[config.mk]
export PLATFORM = asap7
export DESIGN_NAME = cpu_trace_emitter
export DESIGN_NICKNAME = d
export VERILOG_FILES = /design/src/rtl/cpu_trace_emitter_pkg.sv /design/src/rtl/nibble_to_ascii.sv /design/src/rtl/cpu_trace_emitter.sv
export SDC_FILE = /design/constraint.sdc
export NUM_CORES = 1
export LEC_CHECK = 0
export ABC_AREA = 0
export BUFFER_PORTS_ARGS = -buffer_cell BUFx2_ASAP7_75t_R
export CORE_UTILIZATION = 46
export CORNER = BC
export CTS_BUF_LIST = BUFx4_ASAP7_75t_R BUFx8_ASAP7_75t_R BUFx16f_ASAP7_75t_R
export DETAILED_ROUTE_END_ITERATION = 12
export PLACE_DENSITY = 0.69
export SLEW_MARGIN = 20
export SYNTH_ARGS = -nofsm -noshare
export SYNTH_HDL_FRONTEND = slang
export SYNTH_SLANG_ARGS = --single-unit
[constraint.sdc]
# times in ps, capacitances in fF
create_clock -name clk -period 360 [get_ports clk]
set_input_delay 18 -clock clk [delete_from_list [all_inputs] [get_ports clk]]
set_output_delay 18 -clock clk [all_outputs]
set_load 1 [all_outputs]
[src/rtl/cpu_trace_emitter_pkg.sv]
// Shared definitions for the CPU trace emitter.
// Holds the ASCII constants of the trace character protocol, the emitter FSM
// state type, record-kind encodings and small field helpers.
package cpu_trace_emitter_pkg;

  // ASCII characters of the trace format
  localparam logic [7:0] ChCaret  = 8'h5E;  // '^'
  localparam logic [7:0] ChAt     = 8'h40;  // '@'
  localparam logic [7:0] ChColon  = 8'h3A;  // ':'
  localparam logic [7:0] ChDollar = 8'h24;  // '$'
  localparam logic [7:0] ChStar   = 8'h2A;  // '*'
  localparam logic [7:0] ChLt     = 8'h3C;  // '<'
  localparam logic [7:0] ChEq     = 8'h3D;  // '='
  localparam logic [7:0] ChHash   = 8'h23;  // '#'
  localparam logic [7:0] ChZero   = 8'h30;  // '0'
  localparam logic [7:0] ChLowerA = 8'h61;  // 'a'
  localparam logic [7:0] ChUpperA = 8'h41;  // 'A'

  // Record kinds
  localparam logic KindReg = 1'b0;
  localparam logic KindMem = 1'b1;

  typedef enum logic [3:0] {
    StIdle,
    StCaret,
    StTime,
    StAt,
    StPc,
    StColon,
    StMark,
    StDest,
    StLt,
    StEq,
    StData,
    StHash
  } emit_state_e;

  // Selects nibble idx (0 = least significant) of a 32-bit word.
  function automatic logic [3:0] nib32(input logic [31:0] w, input logic [2:0] idx);
    return w[{idx, 2'b00} +: 4];
  endfunction

  // True when all four BCD digits are in 0..9.
  function automatic logic bcd_ok(input logic [15:0] t);
    logic ok;
    ok = 1'b1;
    for (int i = 0; i < 4; i++) begin
      if (t[i*4 +: 4] > 4'd9) ok = 1'b0;
    end
    return ok;
  endfunction

endpackage

[src/rtl/nibble_to_ascii.sv]
// Combinational 4-bit value to ASCII hex digit.
// Ports:
//   nib   - input value 0..15
//   ascii - '0'..'9', then 'a'..'f' (or 'A'..'F' when HEX_UPPER = 1)
module nibble_to_ascii
  import cpu_trace_emitter_pkg::*;
#(
  parameter bit HEX_UPPER = 1'b0
) (
  input  logic [3:0] nib,
  output logic [7:0] ascii
);

  localparam logic [7:0] LetterBase = HEX_UPPER ? ChUpperA : ChLowerA;

  always_comb begin
    if (nib < 4'd10) begin
      ascii = ChZero + {4'h0, nib};
    end else begin
      ascii = LetterBase + {4'h0, nib} - 8'd10;
    end
  end

endmodule

[src/rtl/cpu_trace_emitter.sv]
// CPU write-back trace emitter.
// Captures one commit record per rec_valid/rec_ready handshake and serialises it
// into the ASCII trace stream, one character per char_valid/char_ready beat:
//   register write: ^<time>@<pc>:$<reg><=<data>#
//   memory write:   ^<time>@<pc>:*<addr><=<data>#
// Ports:
//   clk, reset                - clock, synchronous active-low reset
//   rec_valid/rec_ready       - record handshake (ready only while idle)
//   rec_kind                  - 0 register write, 1 memory write
//   rec_time                  - 4-digit BCD timestamp
//   rec_pc, rec_reg, rec_addr, rec_data - record fields
//   char_valid/char_ready     - character handshake
//   char                      - ASCII character (8'h00 when not valid)
//   bad_bcd                   - one-cycle pulse when a record is rejected for bad BCD
module cpu_trace_emitter
  import cpu_trace_emitter_pkg::*;
#(
  parameter bit HEX_UPPER      = 1'b0,
  parameter bit SUPPRESS_ZEROS = 1'b1
) (
  input  logic        clk,
  input  logic        reset,
  input  logic        rec_valid,
  output logic        rec_ready,
  input  logic        rec_kind,
  input  logic [15:0] rec_time,
  input  logic [31:0] rec_pc,
  input  logic [4:0]  rec_reg,
  input  logic [31:0] rec_addr,
  input  logic [31:0] rec_data,
  output logic        char_valid,
  input  logic        char_ready,
  output logic [7:0]  char,
  output logic        bad_bcd
);

  emit_state_e state_q, state_d;
  logic [2:0]  cnt_q, cnt_d;
  logic        kind_q, kind_d;
  logic [15:0] time_q, time_d;
  logic [31:0] pc_q, pc_d;
  logic [4:0]  reg_q, reg_d;
  logic [31:0] addr_q, addr_d;
  logic [31:0] data_q, data_d;
  logic        bad_bcd_q, bad_bcd_d;

  logic        advance;
  logic [1:0]  tens;
  logic [4:0]  tens_sub;
  logic [3:0]  ones;
  logic [3:0]  digit_nib;
  logic [7:0]  digit_char;

  // Index of the first time digit to emit; leading zeros skipped when enabled,
  // but digit 0 is always emitted.
  function automatic logic [2:0] time_start(input logic [15:0] t);
    if (!SUPPRESS_ZEROS)       return 3'd3;
    else if (t[15:12] != 4'h0) return 3'd3;
    else if (t[11:8] != 4'h0)  return 3'd2;
    else if (t[7:4] != 4'h0)   return 3'd1;
    else                       return 3'd0;
  endfunction

  assign rec_ready  = (state_q == StIdle);
  assign char_valid = (state_q != StIdle);
  assign advance    = char_valid && char_ready;
  assign bad_bcd    = bad_bcd_q;

  // Decimal split of the register number by comparison, avoiding a divider.
  always_comb begin
    if (reg_q >= 5'd30) begin
      tens     = 2'd3;
      tens_sub = 5'd30;
    end else if (reg_q >= 5'd20) begin
      tens     = 2'd2;
      tens_sub = 5'd20;
    end else if (reg_q >= 5'd10) begin
      tens     = 2'd1;
      tens_sub = 5'd10;
    end else begin
      tens     = 2'd0;
      tens_sub = 5'd0;
    end
  end

  assign ones = 4'(reg_q - tens_sub);

  // Single digit path shared by every numeric field.
  always_comb begin
    digit_nib = 4'h0;
    unique case (state_q)
      StTime:  digit_nib = time_q[{cnt_q[1:0], 2'b00} +: 4];
      StPc:    digit_nib = nib32(pc_q, cnt_q);
      StDest: begin
        if (kind_q == KindMem) digit_nib = nib32(addr_q, cnt_q);
        else if (cnt_q[0])     digit_nib = {2'b00, tens};
        else                   digit_nib = ones;
      end
      StData:  digit_nib = nib32(data_q, cnt_q);
      default: digit_nib = 4'h0;
    endcase
  end

  nibble_to_ascii #(
    .HEX_UPPER(HEX_UPPER)
  ) u_nibble_to_ascii (
    .nib  (digit_nib),
    .ascii(digit_char)
  );

  always_comb begin
    char = 8'h00;
    unique case (state_q)
      StIdle:  char = 8'h00;
      StCaret: char = ChCaret;
      StTime,
      StPc,
      StDest,
      StData:  char = digit_char;
      StAt:    char = ChAt;
      StColon: char = ChColon;
      StMark:  char = (kind_q == KindMem) ? ChStar : ChDollar;
      StLt:    char = ChLt;
      StEq:    char = ChEq;
      StHash:  char = ChHash;
      default: char = 8'h00;
    endcase
  end

  always_comb begin
    state_d   = state_q;
    cnt_d     = cnt_q;
    kind_d    = kind_q;
    time_d    = time_q;
    pc_d      = pc_q;
    reg_d     = reg_q;
    addr_d    = addr_q;
    data_d    = data_q;
    bad_bcd_d = 1'b0;

    if (state_q == StIdle) begin
      if (rec_valid) begin
        if (!bcd_ok(rec_time)) begin
          bad_bcd_d = 1'b1;
        end else begin
          kind_d  = rec_kind;
          time_d  = rec_time;
          pc_d    = rec_pc;
          reg_d   = rec_reg;
          addr_d  = rec_addr;
          data_d  = rec_data;
          state_d = StCaret;
        end
      end
    end else if (advance) begin
      unique case (state_q)
        StCaret: begin
          state_d = StTime;
          cnt_d   = time_start(time_q);
        end
        StTime: begin
          if (cnt_q == 3'd0) state_d = StAt;
          else               cnt_d = cnt_q - 3'd1;
        end
        StAt: begin
          state_d = StPc;
          cnt_d   = 3'd7;
        end
        StPc: begin
          if (cnt_q == 3'd0) state_d = StColon;
          else               cnt_d = cnt_q - 3'd1;
        end
        StColon: state_d = StMark;
        StMark: begin
          state_d = StDest;
          // Memory: 8 hex digits; register: 2 digits only from 10 upward.
          if (kind_q == KindMem)   cnt_d = 3'd7;
          else if (reg_q >= 5'd10) cnt_d = 3'd1;
          else                     cnt_d = 3'd0;
        end
        StDest: begin
          if (cnt_q == 3'd0) state_d = StLt;
          else               cnt_d = cnt_q - 3'd1;
        end
        StLt: state_d = StEq;
        StEq: begin
          state_d = StData;
          cnt_d   = 3'd7;
        end
        StData: begin
          if (cnt_q == 3'd0) state_d = StHash;
          else               cnt_d = cnt_q - 3'd1;
        end
        StHash:  state_d = StIdle;
        default: state_d = StIdle;
      endcase
    end
  end

  always_ff @(posedge clk) begin
    if (!reset) begin
      state_q   <= StIdle;
      cnt_q     <= 3'd0;
      kind_q    <= KindReg;
      time_q    <= 16'h0000;
      pc_q      <= 32'h0;
      reg_q     <= 5'd0;
      addr_q    <= 32'h0;
      data_q    <= 32'h0;
      bad_bcd_q <= 1'b0;
    end else begin
      state_q   <= state_d;
      cnt_q     <= cnt_d;
      kind_q    <= kind_d;
      time_q    <= time_d;
      pc_q      <= pc_d;
      reg_q     <= reg_d;
      addr_q    <= addr_d;
      data_q    <= data_d;
      bad_bcd_q <= bad_bcd_d;
    end
  end

endmodule

[asap7_excerpts/config.mk]
# Some lines of asap7/config.mk
# A value set with ?= is a default, which the design's own settings replace.
export DONT_USE_CELLS          = *x1p*_ASAP7* *xp*_ASAP7*
export DONT_USE_CELLS          += SDF* ICG*
export PLACE_DENSITY ?= 0.60
export MIN_ROUTING_LAYER       ?= M2
export MIN_CLK_ROUTING_LAYER   ?= M4
export MAX_ROUTING_LAYER       ?= M7
[asap7_excerpts/tech.lef]
# Some lines of asap7/lef/asap7_tech_1x_201209.lef
LAYER M1
  TYPE ROUTING ;
  DIRECTION VERTICAL ;
  PITCH 0.036 ;
  WIDTH 0.018 ;
END M1
LAYER M2
  TYPE ROUTING ;
  DIRECTION HORIZONTAL ;
  WIDTH 0.018 ;
  PITCH 0.045 0.036 ;
END M2
LAYER M3
  TYPE ROUTING ;
  DIRECTION VERTICAL ;
  PITCH 0.036 ;
  WIDTH 0.018 ;
END M3
LAYER M4
  TYPE ROUTING ;
  DIRECTION HORIZONTAL ;
  PITCH 0.048 ;
  WIDTH 0.024 ;
END M4
LAYER M5
  TYPE ROUTING ;
  DIRECTION VERTICAL ;
  PITCH 0.048 ;
  WIDTH 0.024 ;
END M5
LAYER M6
  TYPE ROUTING ;
  DIRECTION HORIZONTAL ;
  PITCH 0.064 ;
  WIDTH 0.032 ;
END M6
LAYER M7
  TYPE ROUTING ;
  DIRECTION VERTICAL ;
  PITCH 0.064 ;
  WIDTH 0.032 ;
  TYPE ROUTING ;
  DIRECTION VERTICAL ;
END M7
# Some lines of asap7/lef/asap7sc7p5t_28_R_1x_220121a.lef
SITE asap7sc7p5t
  CLASS CORE ;
  SIZE 0.054 BY 0.270 ;
END asap7sc7p5t
[asap7_excerpts/setRC.tcl]
# Some lines of asap7/setRC.tcl
# kohm/um and fF/um, for estimates until the routed wires are extracted.
set_layer_rc -layer M2 -resistance 4.62311E-02 -capacitance 1.84542E-01
set_layer_rc -layer M3 -resistance 3.63251E-02 -capacitance 1.53955E-01
set_layer_rc -layer M4 -resistance 2.03083E-02 -capacitance 1.89434E-01
set_layer_rc -layer M5 -resistance 1.93005E-02 -capacitance 1.71593E-01
set_layer_rc -layer M6 -resistance 1.18619E-02 -capacitance 1.76146E-01
set_layer_rc -layer M7 -resistance 1.25311E-02 -capacitance 1.47030E-01
set_wire_rc -signal -resistance 3.23151E-02 -capacitance 1.73323E-01
set_wire_rc -clock -resistance 5.13971E-02 -capacitance 1.44549E-01
[asap7_excerpts/cells.lib]
/* Excerpt of the cell library that the flow read, with its values unchanged. It holds, for a
   selection of cell families, the type with the most instances after synthesis (run 1). It also
   covers part of the worst setup path after layout (run 1). Delay tables are given for some arcs of
   that path, cut to the rows and columns near its slews and loads. Of an arc's conditions, only
   those that set its delay on the path are kept. All files have the units and conditions of the
   first. Other cells, attributes and tables are omitted. */
/* asap7/lib/NLDM/asap7sc7p5t_AO_RVT_FF_nldm_211120.lib.gz */
library (asap7sc7p5t_AO_RVT_FF_nldm_211120) {
  delay_model : table_lookup;
  capacitive_load_unit (1,ff);
  leakage_power_unit : "1pW";
  time_unit : "1ps";
  voltage_unit : "1V";
  input_threshold_pct_fall : 50;
  input_threshold_pct_rise : 50;
  nom_temperature : 0;
  nom_voltage : 0.77;
  output_threshold_pct_fall : 50;
  output_threshold_pct_rise : 50;
  slew_lower_threshold_pct_fall : 10;
  slew_lower_threshold_pct_rise : 10;
  slew_upper_threshold_pct_fall : 90;
  slew_upper_threshold_pct_rise : 90;
  operating_conditions (PVT_0P77V_0C) {
    process : 1;
    temperature : 0;
    voltage : 0.77;
  }
  lu_table_template (delay_template_7x7_x1) {
    variable_1 : input_net_transition;
    variable_2 : total_output_net_capacitance;
  }
  cell (AO21x1_ASAP7_75t_R) {
    area : 0.08748;
    pin (Y) {
      direction : output;
      function : "(A1 * A2) + (B)";
      timing () {
        related_pin : "B";
        timing_sense : positive_unate;
        timing_type : combinational;
        when : "(!A1 * A2)";
        cell_fall (delay_template_7x7_x1) {
          index_1 ("5, 10");
          index_2 ("0.72, 1.44");
          values ( \
            "14.9859, 17.1689", \
            "16.1007, 18.2854" \
          );
        }
      }
    }
    pin (A1) {
      direction : input;
      capacitance : 0.620008;
    }
    pin (A2) {
      direction : input;
      capacitance : 0.634173;
    }
    pin (B) {
      direction : input;
      capacitance : 0.634463;
    }
  }
}
/* asap7/lib/NLDM/asap7sc7p5t_INVBUF_RVT_FF_nldm_220122.lib.gz */
library (asap7sc7p5t_INVBUF_RVT_FF_nldm_211120) {
  lu_table_template (delay_template_7x7_x1) {
    variable_1 : input_net_transition;
    variable_2 : total_output_net_capacitance;
  }
  cell (BUFx4_ASAP7_75t_R) {
    area : 0.10206;
    pin (Y) {
      direction : output;
      function : "A";
      timing () {
        related_pin : "A";
        timing_sense : positive_unate;
        timing_type : combinational;
        cell_rise (delay_template_7x7_x1) {
          index_1 ("20, 40, 80");
          index_2 ("23.04, 46.08");
          values ( \
            "37.8495, 53.421", \
            "43.107, 58.6292", \
            "50.5174, 65.9695" \
          );
        }
      }
    }
    pin (A) {
      direction : input;
      capacitance : 0.581966;
    }
  }
}
/* asap7/lib/NLDM/asap7sc7p5t_OA_RVT_FF_nldm_211120.lib.gz */
library (asap7sc7p5t_OA_RVT_FF_nldm_211120) {
  lu_table_template (delay_template_7x7_x1) {
    variable_1 : input_net_transition;
    variable_2 : total_output_net_capacitance;
  }
  cell (OA211x2_ASAP7_75t_R) {
    area : 0.11664;
    leakage_power () {
      value : 109.87;
    }
    pin (Y) {
      direction : output;
      function : "(A1 * B * C) + (A2 * B * C)";
      timing () {
        related_pin : "B";
        timing_sense : positive_unate;
        timing_type : combinational;
        when : "(A1 * A2 * C)";
        cell_fall (delay_template_7x7_x1) {
          index_1 ("10, 20, 40");
          index_2 ("1.44, 2.88");
          values ( \
            "27.1545, 30.0301", \
            "30.2822, 33.1619", \
            "37.2423, 40.0897" \
          );
        }
      }
    }
    pin (A1) {
      direction : input;
      capacitance : 0.541166;
    }
    pin (A2) {
      direction : input;
      capacitance : 0.570419;
    }
    pin (B) {
      direction : input;
      capacitance : 0.437017;
    }
    pin (C) {
      direction : input;
      capacitance : 0.447261;
    }
  }
}
/* asap7/lib/NLDM/asap7sc7p5t_SIMPLE_RVT_FF_nldm_211120.lib.gz */
library (asap7sc7p5t_SIMPLE_RVT_FF_nldm_250407) {
  lu_table_template (delay_template_7x7) {
    variable_1 : input_net_transition;
    variable_2 : total_output_net_capacitance;
  }
  cell (NAND2x1_ASAP7_75t_R) {
    area : 0.08748;
    cell_leakage_power : 73.0228;
    leakage_power () {
      value : 73.0228;
    }
    pin (Y) {
      direction : output;
      function : "(!A) + (!B)";
    }
    pin (A) {
      direction : input;
      capacitance : 1.07898;
    }
    pin (B) {
      direction : input;
      capacitance : 1.08055;
    }
  }
  cell (OR3x1_ASAP7_75t_R) {
    area : 0.08748;
    pin (Y) {
      direction : output;
      function : "(A) + (B) + (C)";
      timing () {
        related_pin : "C";
        timing_sense : positive_unate;
        timing_type : combinational;
        cell_fall (delay_template_7x7) {
          index_1 ("10, 20");
          index_2 ("0.72, 1.44, 2.88");
          values ( \
            "20.6325, 23.1986, 27.4568", \
            "22.3352, 24.8895, 29.1497" \
          );
        }
      }
    }
    pin (A) {
      direction : input;
      capacitance : 0.653695;
    }
    pin (B) {
      direction : input;
      capacitance : 0.613187;
    }
    pin (C) {
      direction : input;
      capacitance : 0.646268;
    }
  }
}
/* asap7/lib/NLDM/asap7sc7p5t_SEQ_RVT_FF_nldm_220123.lib */
library (asap7sc7p5t_SEQ_RVT_FF_nldm_220123) {
  lu_table_template (delay_template_7x7) {
    variable_1 : input_net_transition;
    variable_2 : total_output_net_capacitance;
  }
  cell (DFFHQNx1_ASAP7_75t_R) {
    area : 0.2916;
    leakage_power () {
      value : 150.698;
    }
    pin (QN) {
      direction : output;
      function : "IQN";
    }
    pin (CLK) {
      direction : input;
      capacitance : 0.52201;
    }
    pin (D) {
      direction : input;
      capacitance : 0.62135;
    }
    ff (IQN,IQNN) {
      clocked_on : "CLK";
      next_state : "!D";
    }
  }
  cell (DFFHQNx2_ASAP7_75t_R) {
    area : 0.30618;
    pin (QN) {
      direction : output;
      function : "IQN";
      timing () {
        related_pin : "CLK";
        timing_sense : non_unate;
        timing_type : rising_edge;
        cell_rise (delay_template_7x7) {
          index_1 ("10, 20, 40");
          index_2 ("2.88, 5.76");
          values ( \
            "44.7913, 50.9558", \
            "47.3786, 53.5183", \
            "51.1412, 57.2802" \
          );
        }
      }
    }
    pin (CLK) {
      direction : input;
      capacitance : 0.521959;
    }
    pin (D) {
      direction : input;
      capacitance : 0.621553;
    }
    ff (IQN,IQNN) {
      clocked_on : "CLK";
      next_state : "!D";
    }
  }
}
Yosys cells after proc, flatten, opt, wreduce, memory -nomap -nowiden
Index checks and enable logic that the tools add are counted.
{ "word_totals": {"ff_bits": 126, "latch_bits": 0, "mem_bits_rw": 0, "rom_bits": 0, "inputBits": 122, "out_inout_bits": 11, "elab_cells": 95, "n_memories": 0} }
{ "classes": {"add_sub_neg": 5, "n_mul": 0, "div": 0, "n_lt_le_gt_ge": 8, "n_eq_ne": 18, "shifts": 4, "muxes": 35, "n_bitwise": 1, "reduce_logical": 15} }
{ "ops": {"columns": ["cell", "count"], "rows": [
  ["32-bit by 6-bit indexed part select with 4-bit output", 3],
  ["8-bit case mux with 8 select lines", 1],
  ["4-bit two-way mux", 14],
  ["4-bit case mux with 10 select lines", 1],
  ["4-bit nonzero test", 5],
  ["4-bit by 3-bit equality test with 1-bit output (second input constant)", 4],
  ["4-bit equality test (second input constant)", 4],
  ["4-bit > comparator (second input constant)", 4],
  ["4-bit case mux with 4 select lines", 1],
  ["16-bit by 5-bit indexed part select with 4-bit output", 1],
  ["3-bit inequality test (second input constant)", 4],
  ["3-bit case mux with 4 select lines", 1],
  ["5-bit greater-or-equal comparator (second input constant)", 2],
  ["1-bit two-way mux", 10],
  ["7-bit by 4-bit adder with 8-bit output (first input constant)", 1],
  ["4-bit by 2-bit equality test with 1-bit output (second input constant)", 2],
  ["2-bit two-way mux", 4],
  ["8-bit two-way mux", 1],
  ["8-bit by 4-bit subtractor with 8-bit output (second input constant)", 1],
  ["6-bit by 4-bit adder with 7-bit output (first input constant)", 1],
  ["7-bit AND reduction", 1],
  ["3-bit two-way mux", 2],
  ["3-bit AND reduction", 2],
  ["5-bit by 4-bit greater-or-equal comparator with 1-bit output (second input constant)", 1],
  ["other kinds (14)", 15]
]} }

Logic depth before layout (Yosys ltp)
Gate-level depths: netlist (run 1).
{ "logic_depth": {"word_depth": 12, "ltp_mapped": 10, "depth_no_buf": 7} }

Cells and area by module
From an unflattened synthesis (run 1), not the netlist that was laid out.
{ "unflattened": {"cells_unflattened": 800, "hier_area_um2": 101.039} }
{ "by_module_without_submodules": {"columns": ["module", "n_inst", "cells_per_inst", "area_per_inst_um2", "seq_area_each_um2"], "rows": [
  ["cpu_trace_emitter", 1, 785, 99.873, 36.742],
  ["nibble_to_ascii", 1, 15, 1.166, 0.000]
]} }

Worst setup path before layout (run 1)
No wires, ideal clock.
{ "synth_timing": {"path_type": "flip-flop to output port", "from": "reg cnt_q[1]", "to": "out char[1]", "arrival_ps": 214.4, "setup_slack_ps": 127.6, "path_stages_with_launch": 9, "cell_sequence": "DFFHQNx1 > INVx1 > BUFx2 > OA211x2 > OR3x1 > AO21x1 > OR4x1 > OA21x2 > OR3x1"} }
{ "synth_via": {"elab_chain_len": 7, "elab_cells_between_ends": 12, "classes_between": "3 x add/sub; 1 x order compare; 4 x shift; 4 x mux"} }
{ "synth_rtl": {"columns": ["element", "line", "rtl"], "rows": [
  ["start, declared", "cpu_trace_emitter.sv:38", "logic [2:0] cnt_q, cnt_d;"],
  ["start signal, assigned", "cpu_trace_emitter.sv:213", "cnt_q <= cnt_d;"],
  ["32-bit by 6-bit indexed part select with 4-bit output", "cpu_trace_emitter_pkg.sv:40", "return w[{idx, 2'b00} +: 4];"],
  ["4-bit two-way mux", "cpu_trace_emitter.sv:95", "if (kind_q == KindMem) digit_nib = nib32(addr_q, cnt_q);"],
  ["4-bit case mux with 4 select lines (*)", "cpu_trace_emitter.sv:91", "unique case (state_q)"],
  ["7-bit by 4-bit adder with 8-bit output", "nibble_to_ascii.sv:20", "ascii = LetterBase + {4'h0, nib} - 8'd10;"],
  ["8-bit by 4-bit subtractor with 8-bit output", "nibble_to_ascii.sv:20", null],
  ["8-bit two-way mux (*)", "nibble_to_ascii.sv:17", "if (nib < 4'd10) begin"],
  ["8-bit case mux with 8 select lines (*)", "cpu_trace_emitter.sv:113", "unique case (state_q)"],
  ["end, declared", "cpu_trace_emitter.sv:33", "output logic [7:0] char,"]
]} }
Mark *: on every way between the ends. The rest lies on a longest branch, timed or not.

Worst setup path in the final report (run 1)
{ "layout_timing": {"from": "reg cnt_q[0]", "to": "out char[6]"} }
{ "layout_via": {"elab_chain_len": 7, "elab_cells_between_ends": 13, "classes_between": "3 x add/sub; 1 x order compare; 4 x shift; 5 x mux"} }
{ "layout_rtl": {"columns": ["element", "line"], "rows": [
  ["32-bit by 6-bit indexed part select with 4-bit output / 4-bit two-way mux (equally long branches)", "cpu_trace_emitter_pkg.sv:40, cpu_trace_emitter.sv:96"],
  ["4-bit two-way mux", "cpu_trace_emitter.sv:95"],
  ["4-bit case mux with 4 select lines (*)", "cpu_trace_emitter.sv:91"],
  ["7-bit by 4-bit adder with 8-bit output", "nibble_to_ascii.sv:20"],
  ["8-bit by 4-bit subtractor with 8-bit output", "nibble_to_ascii.sv:20"],
  ["8-bit two-way mux (*)", "nibble_to_ascii.sv:17"],
  ["8-bit case mux with 8 select lines (*)", "cpu_trace_emitter.sv:113"]
]} }
Marked as above.

Use of the excerpt's cells after synthesis (run 1)
{ "synth_cells_by_type": {"columns": ["cell", "count", "total_area_um2"], "rows": [
  ["NAND2x1", 166, 14.522],
  ["OA211x2", 165, 19.246],
  ["DFFHQNx1", 126, 36.742],
  ["AO21x1", 29, 2.537],
  ["OR3x1", 20, 1.750],
  ["other types (29)", 285, 25.428],
  ["all cells", 791, 100.223]
]} }

Slew, load and delay along the final worst setup path (run 1)
Extracted parasitics: loads include the wires, and delays are computed at the effective capacitance, not at the whole load.
{ "layout_launch": {"path_type": "flip-flop to output port", "launch_clock_arrival_ps": 78.6} }
{ "layout_path_arcs": {"columns": ["cell", "pins", "edge_in_out", "wire_delay_in_ps", "input_transition_ps", "fanout", "output_load_fF", "arc_delay_ps"], "rows": [
  ["DFFHQNx2", "CLK to QN", "rise to rise", 0.0, 10.7, 3, 3.47, 46.2],
  ["BUFx4", "A to Y", "rise to rise", 0.1, 22.2, 33, 30.86, 39.9],
  ["NAND2x1", "A to Y", "rise to fall", 10.0, 63.1, 1, 0.65, 9.2],
  ["OA211x2", "B to Y", "fall to fall", 0.1, 12.0, 1, 0.90, 26.7],
  ["OR3x1", "B to Y", "fall to fall", 0.1, 10.2, 1, 0.75, 20.4],
  ["AO32x1", "A2 to Y", "fall to fall", 0.1, 8.9, 2, 2.83, 27.2],
  ["OR3x1", "C to Y", "fall to fall", 0.5, 19.3, 3, 2.14, 26.7],
  ["OA21x2", "A1 to Y", "fall to fall", 0.2, 16.0, 2, 1.58, 19.6],
  ["AO21x1", "B to Y", "fall to fall", 0.1, 8.5, 1, 1.10, 16.9],
  ["BUFx2", "A to Y", "fall to fall", 0.1, 9.9, 1, 1.19, 14.6]
]} }
{ "layout_capture": {"arrival_ps": 337.6, "t_required_ps": 342.0, "setup_slack_ps": 4.4} }

==> metrics.txt, run 1 <==
hold_sp rec_addr[28]; clock buffer depth 2; GPL Wtd Cong 0.573; asr flop ratio synth 0%; HP Class input pin to register; Post-DRT Antenna Nets 0; Root Driver BUFx4; number of fill cells 964; status finished, violations left; # IOs 133; area of the die 281 um2; register area 36.8 um2; final setup fails 0; final net count 1,458; most common flop cell mapped by yosys DFFHQNx1; FF-to-FF path depth 7; Seq cells post-synth 126; Synth top area share 36.7%; critical path class register to output port; M2 WL 1020 um; r2r setup slk 75 ps; first-pass GRT wire length 3770 um; crit-path cells BUFx4, NAND2x1, OA211x2, OR3x1, AO32x1, OR3x1, OA21x2, AO21x1, BUFx2; Synth Cell Area 100 um2; Commonest cells post-synth 166 x NAND2x1, 165 x OA211x2, 126 x DFFHQNx1; die width 16.8 um; first-pass iteration count of the detailed router 4; n_diodes 0; Fin Hold WS -7.72 ps; gr usage total 10.2%; Syn Inst Count 791; # port buffers 131; vias in the first global route 8,048; final wirelength 2790 um; Final Hold Fails 23; slowest stage cell, crit path DFFHQNx2; Rel. slew slack 58.3%; CP arrival 338 ps; Ys Warns 1; max_cap viols 0; min cycle time layout 356 ps; Critical R2R Capture time_q[3]; vias per cell 6.66; vias 9,691; initial drt markers 203; CP peak stage delay 46 ps; Core Region 214 um2; critical path required time 342 ps; worst reg2reg startpoint state_q[2]; f_max 2810 MHz; delay-heaviest family, CP compound AO/OA/AOI/OAI gates; wire length per cell 1.92 um; failing checks hold timing; M3 Wirelength 1460 um; residual DRC count 0; worst IR drop on VDD 5.94 mV; unique cell type count in the Yosys netlist 34; num rows 54; # clock sinks 126; leading area contributor after synthesis DFFHQNx1; Worst Tran Pin Value 134 ps; H-Tree Level Count 4; Net Count, Synth 913; DP HPWL 1580 um; area added between synthesis and finish 48.9%; M4 wire length 210 um; PwrDens 12,100 nW/um2; count of pins over their slew limit 0; layout cell share with drive strength beyond 1 65.2%; Fin Clk Skew 9.79 ps; Post-CTS Setup Bufs 0; die span in y 16.8 um; largest net degree at the start of global routing 55; TritonCTS clock tree done; fin crit share 98.8%; Hold Path Sink addr_q[28]; most frequent CP cell OR3x1; worst setup margin 4.44 ps; Crit. End Element output port; CTS clk-pin slew, worst paths 11 ps; ranking of synthesized cells by area DFFHQNx1 37%, OA211x2 19%, NAND2x1 14%; starting density of the core 46.8%; grt total ovfl 0; count leader, synth NAND2x1; hold depth 5; crit-path max FO 33; crit path buf inv count 2; Pleak 103 nW; cts bufs inserted 17; mean area per synthesized cell 0.127 um2; CP startpoint kind register; pre-CTS setup slack 75.7 ps; Worst-Skew Late Latency 84 ps; multi-input logic area 55.0 um2; post-synthesis sequential area ratio 36.7%
## repair_timing
item                                   4_1_cts  5_1_grt
setup endpoints to repair                    6        6
hold buffers                               204      243
gates resized for setup                      5        7
endpoints found under the hold margin      126      124
## cells in the final DEF (no fill, tap or decap), types with 4 or more instances in the layout
| master | Yosys | routed |
|---|---|---|
| OR3x1 | 20 | 19 |
| AND2x2 | 29 | 29 |
| NAND2x1 | 166 | 166 |
| NOR2x1 | 7 | 7 |
| BUFx16f | 0 | 19 |
| OAI21x1 | 11 | 11 |
| BUFx6f | 2 | 7 |
| BUFx2 | 59 | 578 |
| OR4x1 | 5 | 5 |
| OA211x2 | 165 | 165 |
| AND4x1 | 13 | 13 |
| AOI21x1 | 4 | 4 |
| OR2x2 | 10 | 10 |
| AND3x1 | 17 | 16 |
| OA21x2 | 33 | 33 |
| BUFx3 | 5 | 9 |
| AO21x1 | 29 | 29 |
| AO32x1 | 4 | 4 |
| AOI22x1 | 4 | 4 |
| INVx2 | 1 | 7 |
| INVx1 | 57 | 55 |
| DFFHQNx1 | 126 | 123 |
## area by class of cell
type | count | area share [%]
tap | 108 | 2.11
multi-input combinational | 536 | 36.9
sequential | 126 | 24.6
tie | 1 | 0.0293
inverter | 58 | 1.73
clock buffer | 21 | 4.27
clock inverter | 10 | 0.703
timing repair buffer | 596 | 29.7
## state kept, by name, indices dropped and copies added (netlist names)
| name | flops |
|---|---|
| kind_q | 1 |
| addr_q | 32 |
| reg_q | 5 |
| cnt_q | 3 |
| data_q | 32 |
| bad_bcd | 1 |
| state_q | 4 |
| time_q | 16 |
| pc_q | 32 |
## stage by stage
stage | TNS [ps] | std cells | cell area (um2) | utilization (%) | total power [mW]
CTS | 0 | 1213 | 131 | 61.4 | 1.73
finish | 0 | 1456 | 149 | 69.7 | 1.80
global placement | 0 | 978 | 109 | 50.9 | 0.880
global route | -0.344 | 1456 | 149 | 69.7 | 1.83
floorplan | 0 | 791 | 100 | - | 0.834
detailed placement | 0 | 978 | 109 | 50.9 | 0.880
## worst min-delay path: cells and delay by family
kind,cells,cell delay (ps)
buf+inv,4,48
compound gates,1,21
## per-layer routing
metal	part of all wire, %	up-vias	track usage [%]
M3	52	573	20.4
M5	3.4	0	2.68
M7	0	-	0
M2	37	5139	23.3
M4	7.5	103	3.53
M6	0	0	0
M1	-	3876	-
## cells by family (layout without fill, tap and decap cells)
logic type / count (synthesis) / in the layout / share of synthesized area (%)
other: 1 / 1 / 0.0436
buffers and inverters: 128 / 685 / 8.47
AND/OR/NAND/NOR: 270 / 270 / 24.0
XOR/XNOR: 2 / 2 / 0.320
flip-flops: 126 / 126 / 36.7
AO/OA/AOI/OAI: 263 / 263 / 30.3
adder cells (fa/ha/maj): 1 / 1 / 0.131
## how the worst max path moves through the flow
stage	cells after the start	end	slack, ps	from
final	9	char[6]	4	cnt_q[0]
after global routing	9	char[3]	-0.2	cnt_q[0]
after CTS	8	char[1]	1	cnt_q[1]
after detailed placement	8	char[1]	76	cnt_q[0]
after global placement	8	char[1]	77	cnt_q[1]
after floorplan	8	char[1]	128	cnt_q[1]
## where the power goes
group	internal [mW]	leakage (nW)	total [mW]	switching [mW]
clock network	0.542	7.04	0.822	0.281
registers	0.577	20.8	0.605	0.0279
logic	0.224	74.8	0.374	0.151
total	1.34	103	1.80	0.459
(Power assumes the default switching activity.)
==> inputs of run 2 (changes only) <==
--- a/config.mk
+++ b/config.mk
@@ -11,8 +11,10 @@
 export CORNER = BC
 export CTS_BUF_LIST = BUFx4_ASAP7_75t_R BUFx8_ASAP7_75t_R BUFx16f_ASAP7_75t_R
 export DETAILED_ROUTE_END_ITERATION = 12
-export PLACE_DENSITY = 0.69
+export PLACE_DENSITY = 0.77
 export SLEW_MARGIN = 20
 export SYNTH_ARGS = -nofsm -noshare
 export SYNTH_HDL_FRONTEND = slang
+export SYNTH_HIERARCHICAL = 1
+export SYNTH_MINIMUM_KEEP_SIZE = 0
 export SYNTH_SLANG_ARGS = --single-unit
==> run 2 against run 1 <==
  * The flow finishes with violations (hold timing, setup timing)
  * Setup slack worse by 39 ps
  * Clock skew is 4.2 ps lower
  * Sequential share of layout area is 0.45 points lower
  * Routed wire length is 6.0% higher
  * Sequential cell count stayed put
  * Clock-buffer cell count is 3 higher
  * Cell count is 1.8% higher
==> metrics.txt, run 2 <==
FF-to-FF path depth 8; failing checks hold timing, setup timing; CP peak stage delay 41 ps; n_diodes 0; critical path class register to output port; gr usage total 10.7%; critical path required time 342 ps; hold depth 5; total power 1.82 mW; die width 16.8 um; asr flop ratio synth 0%; crit-path cells BUFx6f, BUFx12f, OA211x2, OA21x2, AO21x1, AO32x1, OR3x1, AND4x1, AO21x1, AO21x1, AO22x1, AO22x1, BUFx2; CP arrival 377 ps; worst reg2reg startpoint state_q[1]; wire length per cell 2.00 um; ranking of synthesized cells by area DFFHQNx1 36%, OA211x2 18%, NAND2x1 14%; CTS clk-pin slew, worst paths 11 ps; register area 36.8 um2; starting density of the core 47.0%; # IOs 133; M4 wire length 291 um; f_max 2530 MHz; Ys Warns 33; Critical Path End char[1]; commonest non-fill, non-tap cell in the layout BUFx2; Worst Tran Pin Value 145 ps; first-pass iteration count of the detailed router 4; Area after DPL 109 um2; TritonCTS clock tree done; area added between synthesis and finish 50.5%; die span in y 16.8 um; residual DRC count 0; H-Tree Level Count 4; setup TNS -136 ps; vias per cell 6.78; count of pins over their slew limit 0; count leader, synth NAND2x1; crit path from cnt_q[0]; vias in the first global route 8,357; Final Hold Fails 19; # clock sinks 126; Fin Hold WS -2.27 ps; unique cell type count in the Yosys netlist 34; Root Driver BUFx4; DP HPWL 1560 um; Synth top area share 36.4%; clock buffer depth 2; area of the die 283 um2; Worst-Skew Late Latency 79 ps; leading area contributor after synthesis DFFHQNx1; Net Count, Synth 922; slowest stage cell, crit path DFFHQNx2; worst setup margin -34.8 ps; max_cap viols 0; RSZ-0062 raised after global routing yes; CP startpoint kind register; vias 10,100; Post-DRT Antenna Nets 0; Inst Count DP 985; Fin Clk Skew 5.62 ps; Pleak 107 nW; Rel. slew slack 54.8%; status finished, violations left; M2 WL 1010 um; num rows 54; final net count 1,483; GPL Wtd Cong 0.581; post-synthesis sequential area ratio 36.4%; cts bufs inserted 17; Crit. End Element output port; min cycle time layout 395 ps; initial drt markers 302; layout cell share with drive strength beyond 1 64.6%; # port buffers 131; HP Class input pin to register; Commonest cells post-synth 166 x NAND2x1, 157 x OA211x2, 126 x DFFHQNx1; fin crit share 110%; final non-filler cell total 1,482; commonest non-fill, non-tap cells in the layout 586 x BUFx2, 166 x NAND2x1, 157 x OA211x2; Seq cells post-synth 126; final setup fails 5; first-pass GRT wire length 3940 um; number of fill cells 912; design area 152 um2; largest net degree at the start of global routing 57; worst IR drop on VDD 5.43 mV; Critical R2R Capture pc_q[11]; Core Region 215 um2; mean area per synthesized cell 0.126 um2; Syn Inst Count 800; r2r setup slk 49 ps; grt total ovfl 0; final wirelength 2960 um; M3 Wirelength 1560 um; largest registers addr_q: 32 flops, data_q: 32 flops, pc_q: 32 flops; Synth Cell Area 101 um2; most common flop cell mapped by yosys DFFHQNx1; most frequent CP cell AO21x1; multi-input logic area 55.1 um2; crit-path max FO 22; PwrDens 12,000 nW/um2
-- run 2: kinds of logic (layout without fill, tap and decap cells) --
kind of cell	count (synthesis)	in the layout	synth area share [%]
AO/OA/AOI/OAI	275	275	31.0
XOR/XNOR	3	3	0.491
adder cells (fa/ha/maj)	1	1	0.130
buffers and inverters	131	705	9.06
flip-flops	126	126	36.4
other	2	2	0.0866
AND/OR/NAND/NOR	262	262	22.9
-- run 2: repair_timing --
item                                   4_1_cts  5_1_grt
cloned                                       5        2
pin swaps                                    4        1
hold buffers                               207      248
endpoints found under the hold margin      122      122
resized for setup                           25        8
setup endpoints to repair                    6        6
setup buffers                                2        1
-- run 2: report_power, final --
group	internal (mW)	switching, mW
Combinational	0.241	0.160
Sequential	0.576	0.0277
Clock	0.550	0.268
Total	1.37	0.456
-- run 2: stage by stage --
step,setup slack (ps),util (%)
detailed placement,36.2,50.9
global placement,38.9,50.9
global route,-44.0,70.7
floorplan,64.2,-
CTS,-30.9,62.0
finish,-34.8,70.7
-- run 2: critical path, delay by kind of cell (launching register included) --
family / cells / cell delay [ps]
compound gates: 8 / 151
buf+inv: 3 / 53
simple gates: 2 / 43
flops: 1 / 41
-- run 2: worst min-delay path by stage --
stage	start	endpoint
2_1_floorplan	rec_valid	bad_bcd
3_3_place_gp	rec_valid	bad_bcd
3_5_place_dp	rec_valid	bad_bcd
4_1_cts	rec_pc[19]	pc_q[19]
5_1_grt	rec_data[2]	data_q[2]
6_report	rec_time[0]	time_q[0]
-- run 2: final cells by class --
type,count,share of cell area (%)
well taps,108,2.07
tie cells,2,0.0575
clock buffers,24,4.39
inverters,55,1.69
flip-flops and latches,126,24.2
multi-input cells,541,36.2
repair buffers,618,31.0
clock inverters,8,0.374
-- run 2: metal layers --
layer  GRT usage [%]  part of all wire (%)
M2              24.4                    34
M3              21.4                    53
M4              3.20                   9.8
M5              3.08                   3.2
M6                 0                     0
M7                 0                     0
==> inputs of run 3 (changes only) <==
--- a/config.mk
+++ b/config.mk
@@ -7,11 +7,11 @@
 export LEC_CHECK = 0
 export ABC_AREA = 0
 export BUFFER_PORTS_ARGS = -buffer_cell BUFx2_ASAP7_75t_R
-export CORE_UTILIZATION = 46
+export CORE_UTILIZATION = 60
 export CORNER = BC
 export CTS_BUF_LIST = BUFx4_ASAP7_75t_R BUFx8_ASAP7_75t_R BUFx16f_ASAP7_75t_R
 export DETAILED_ROUTE_END_ITERATION = 12
-export PLACE_DENSITY = 0.77
+export PLACE_DENSITY = 0.93
 export SLEW_MARGIN = 20
 export SYNTH_ARGS = -nofsm -noshare
 export SYNTH_HDL_FRONTEND = slang
==> run 3 against run 2 <==
  * First-iteration DRC count is 40% higher
  * The run still ends with hold timing, setup timing unresolved
  * Clock power is 4.3% lower
  * Register-to-register slack worse by 9 ps
  * Clock skew is 3.7 ps higher
  * Hold slack worse by 0.47 ps
  * Largest cell class unchanged
  * Die area is 21% lower
  * Maximum frequency is 3.2% lower
  * Sequential power is 0.7% higher
  * Cell count is 0.40% lower
==> metrics.txt, run 3 (same netlist as run 2, synthesis figures left out) <==
Final Util 93.0%; crit-path cells INVx1, AND2x2, AO221x1, AO22x1, AO21x1, AO221x1, INVx1, AND4x1, AO21x1, AO21x1, AO22x1, AO22x1, BUFx3; n_diodes 0; gr usage total 15.4%; residual DRC count 0; M2 GRT Util 30.6%; final setup fails 6; area added between synthesis and finish 50.7%; CP startpoint kind register; final net count 1,493; vias in the first global route 9,166; failing checks hold timing, setup timing; slowest stage cell, crit path DFFHQNx1; wire length per cell 2.72 um; TritonCTS clock tree done; Fin Hold WS -2.74 ps; Core Region 164 um2; register area 36.8 um2; FF-to-FF path depth 8; vias per cell 7.91; area of the die 224 um2; critical path required time 342 ps; # port buffers 131; HP Class input pin to register; H-Tree Level Count 4; Crit. End Element output port; clock buffer depth 2; commonest non-fill, non-tap cells in the layout 581 x BUFx2, 164 x NAND2x1, 157 x OA211x2; PwrDens 12,000 nW/um2; # clock sinks 126; first-pass iteration count of the detailed router 4; CP arrival 390 ps; # IOs 133; min cycle time layout 408 ps; largest net degree at the start of global routing 72; num rows 47; Worst-Skew Late Latency 82 ps; vias 11,700; f_max 2450 MHz; M4 usage 5.07%; grt M3 use 33.3%; Post-DRT Antenna Nets 0; die span in y 15.0 um; critical path class register to output port; grt total ovfl 0; status finished, violations left; initial drt markers 422; cts bufs inserted 17; fin crit share 113%; crit-path max FO 7; commonest non-fill, non-tap cell in the layout BUFx2; starting density of the core 61.7%; Final Hold Fails 8; pre-CTS setup slack 38.1 ps; worst IR drop on VDD 5.79 mV; count of pins over their slew limit 0; Pleak 108 nW; worst setup margin -47.6 ps; CTS clk-pin slew, worst paths 11 ps; Area after DPL 109 um2; gr busiest metal M3; Fin Clk Skew 9.34 ps; first-pass GRT wire length 4460 um; final wirelength 4010 um; Rel. slew slack 51.6%; DP HPWL 1500 um; CP peak stage delay 57 ps; multi-input logic area 55.2 um2; hold depth 5; max_cap viols 0; number of fill cells 336; Worst Tran Pin Value 155 ps; design area 152 um2; die width 15.0 um; RSZ-0062 raised after global routing yes; GPL Wtd Cong 0.573; largest registers addr_q: 32 flops, data_q: 32 flops, pc_q: 32 flops; Root Driver BUFx4; layout cell share with drive strength beyond 1 65.3%
[run 3: stage by stage]
stage,total power [mW],cells,hold slack (ps),TNS (ps)
finish,1.82,1476,-2.74,-174
floorplan,0.838,800,17.5,0
detailed placement,0.881,972,31.0,0
global route,1.83,1476,-3.36,-204
CTS,1.70,1227,-39.0,-82.1
global placement,0.879,972,30.7,0
[run 3: worst max-delay path, delay by kind of cell, from the launching register on]
family | cells | cell delay [ps]
AO/OA/AOI/OAI | 8 | 148
flip-flops | 1 | 57
buffers and inverters | 3 | 52
AND/OR/NAND/NOR | 2 | 47
[run 3: final cells by class]
class                           instances  area share, %
Tie cell                                2         0.0574
Timing Repair Buffer                  628           31.6
Clock buffer                           24           4.15
Clock inverter                          6          0.258
Sequential cell                       126           24.2
Multi-Input combinational cell        541           36.3
Tap cell                               94           1.80
Inverter                               55           1.69
[run 3: worst paths after layout]
check              start  slack (ps)    endpoint
max             reg_q[1]         -48     char[1]
min          rec_addr[1]          -3   addr_q[1]
max reg2reg   state_q[2]          40    reg_q[2]
min reg2reg   state_q[3]          58  state_q[3]
[run 3: metal layers]
layer  vias up  routed length [um]
M2        5871                1060
M5           6                 295
M7           -                   0
M4         318                 536
M1        3965                   -
M6           0                   1
M3        1514                2120
[run 3: report_power, final]
group | switching [mW] | internal (mW) | total (mW)
clock network | 0.265 | 0.518 | 0.783
logic | 0.182 | 0.247 | 0.429
registers | 0.0322 | 0.576 | 0.608
total | 0.479 | 1.34 | 1.82
[run 3: timing repair]
item	CTS	global route
endpoints found under the hold margin	122	122
setup endpoints to repair	5	6
setup buffers	13	1
pin swaps	11	5
gates resized for setup	42	6
hold buffers	207	247
gates cloned	5	1
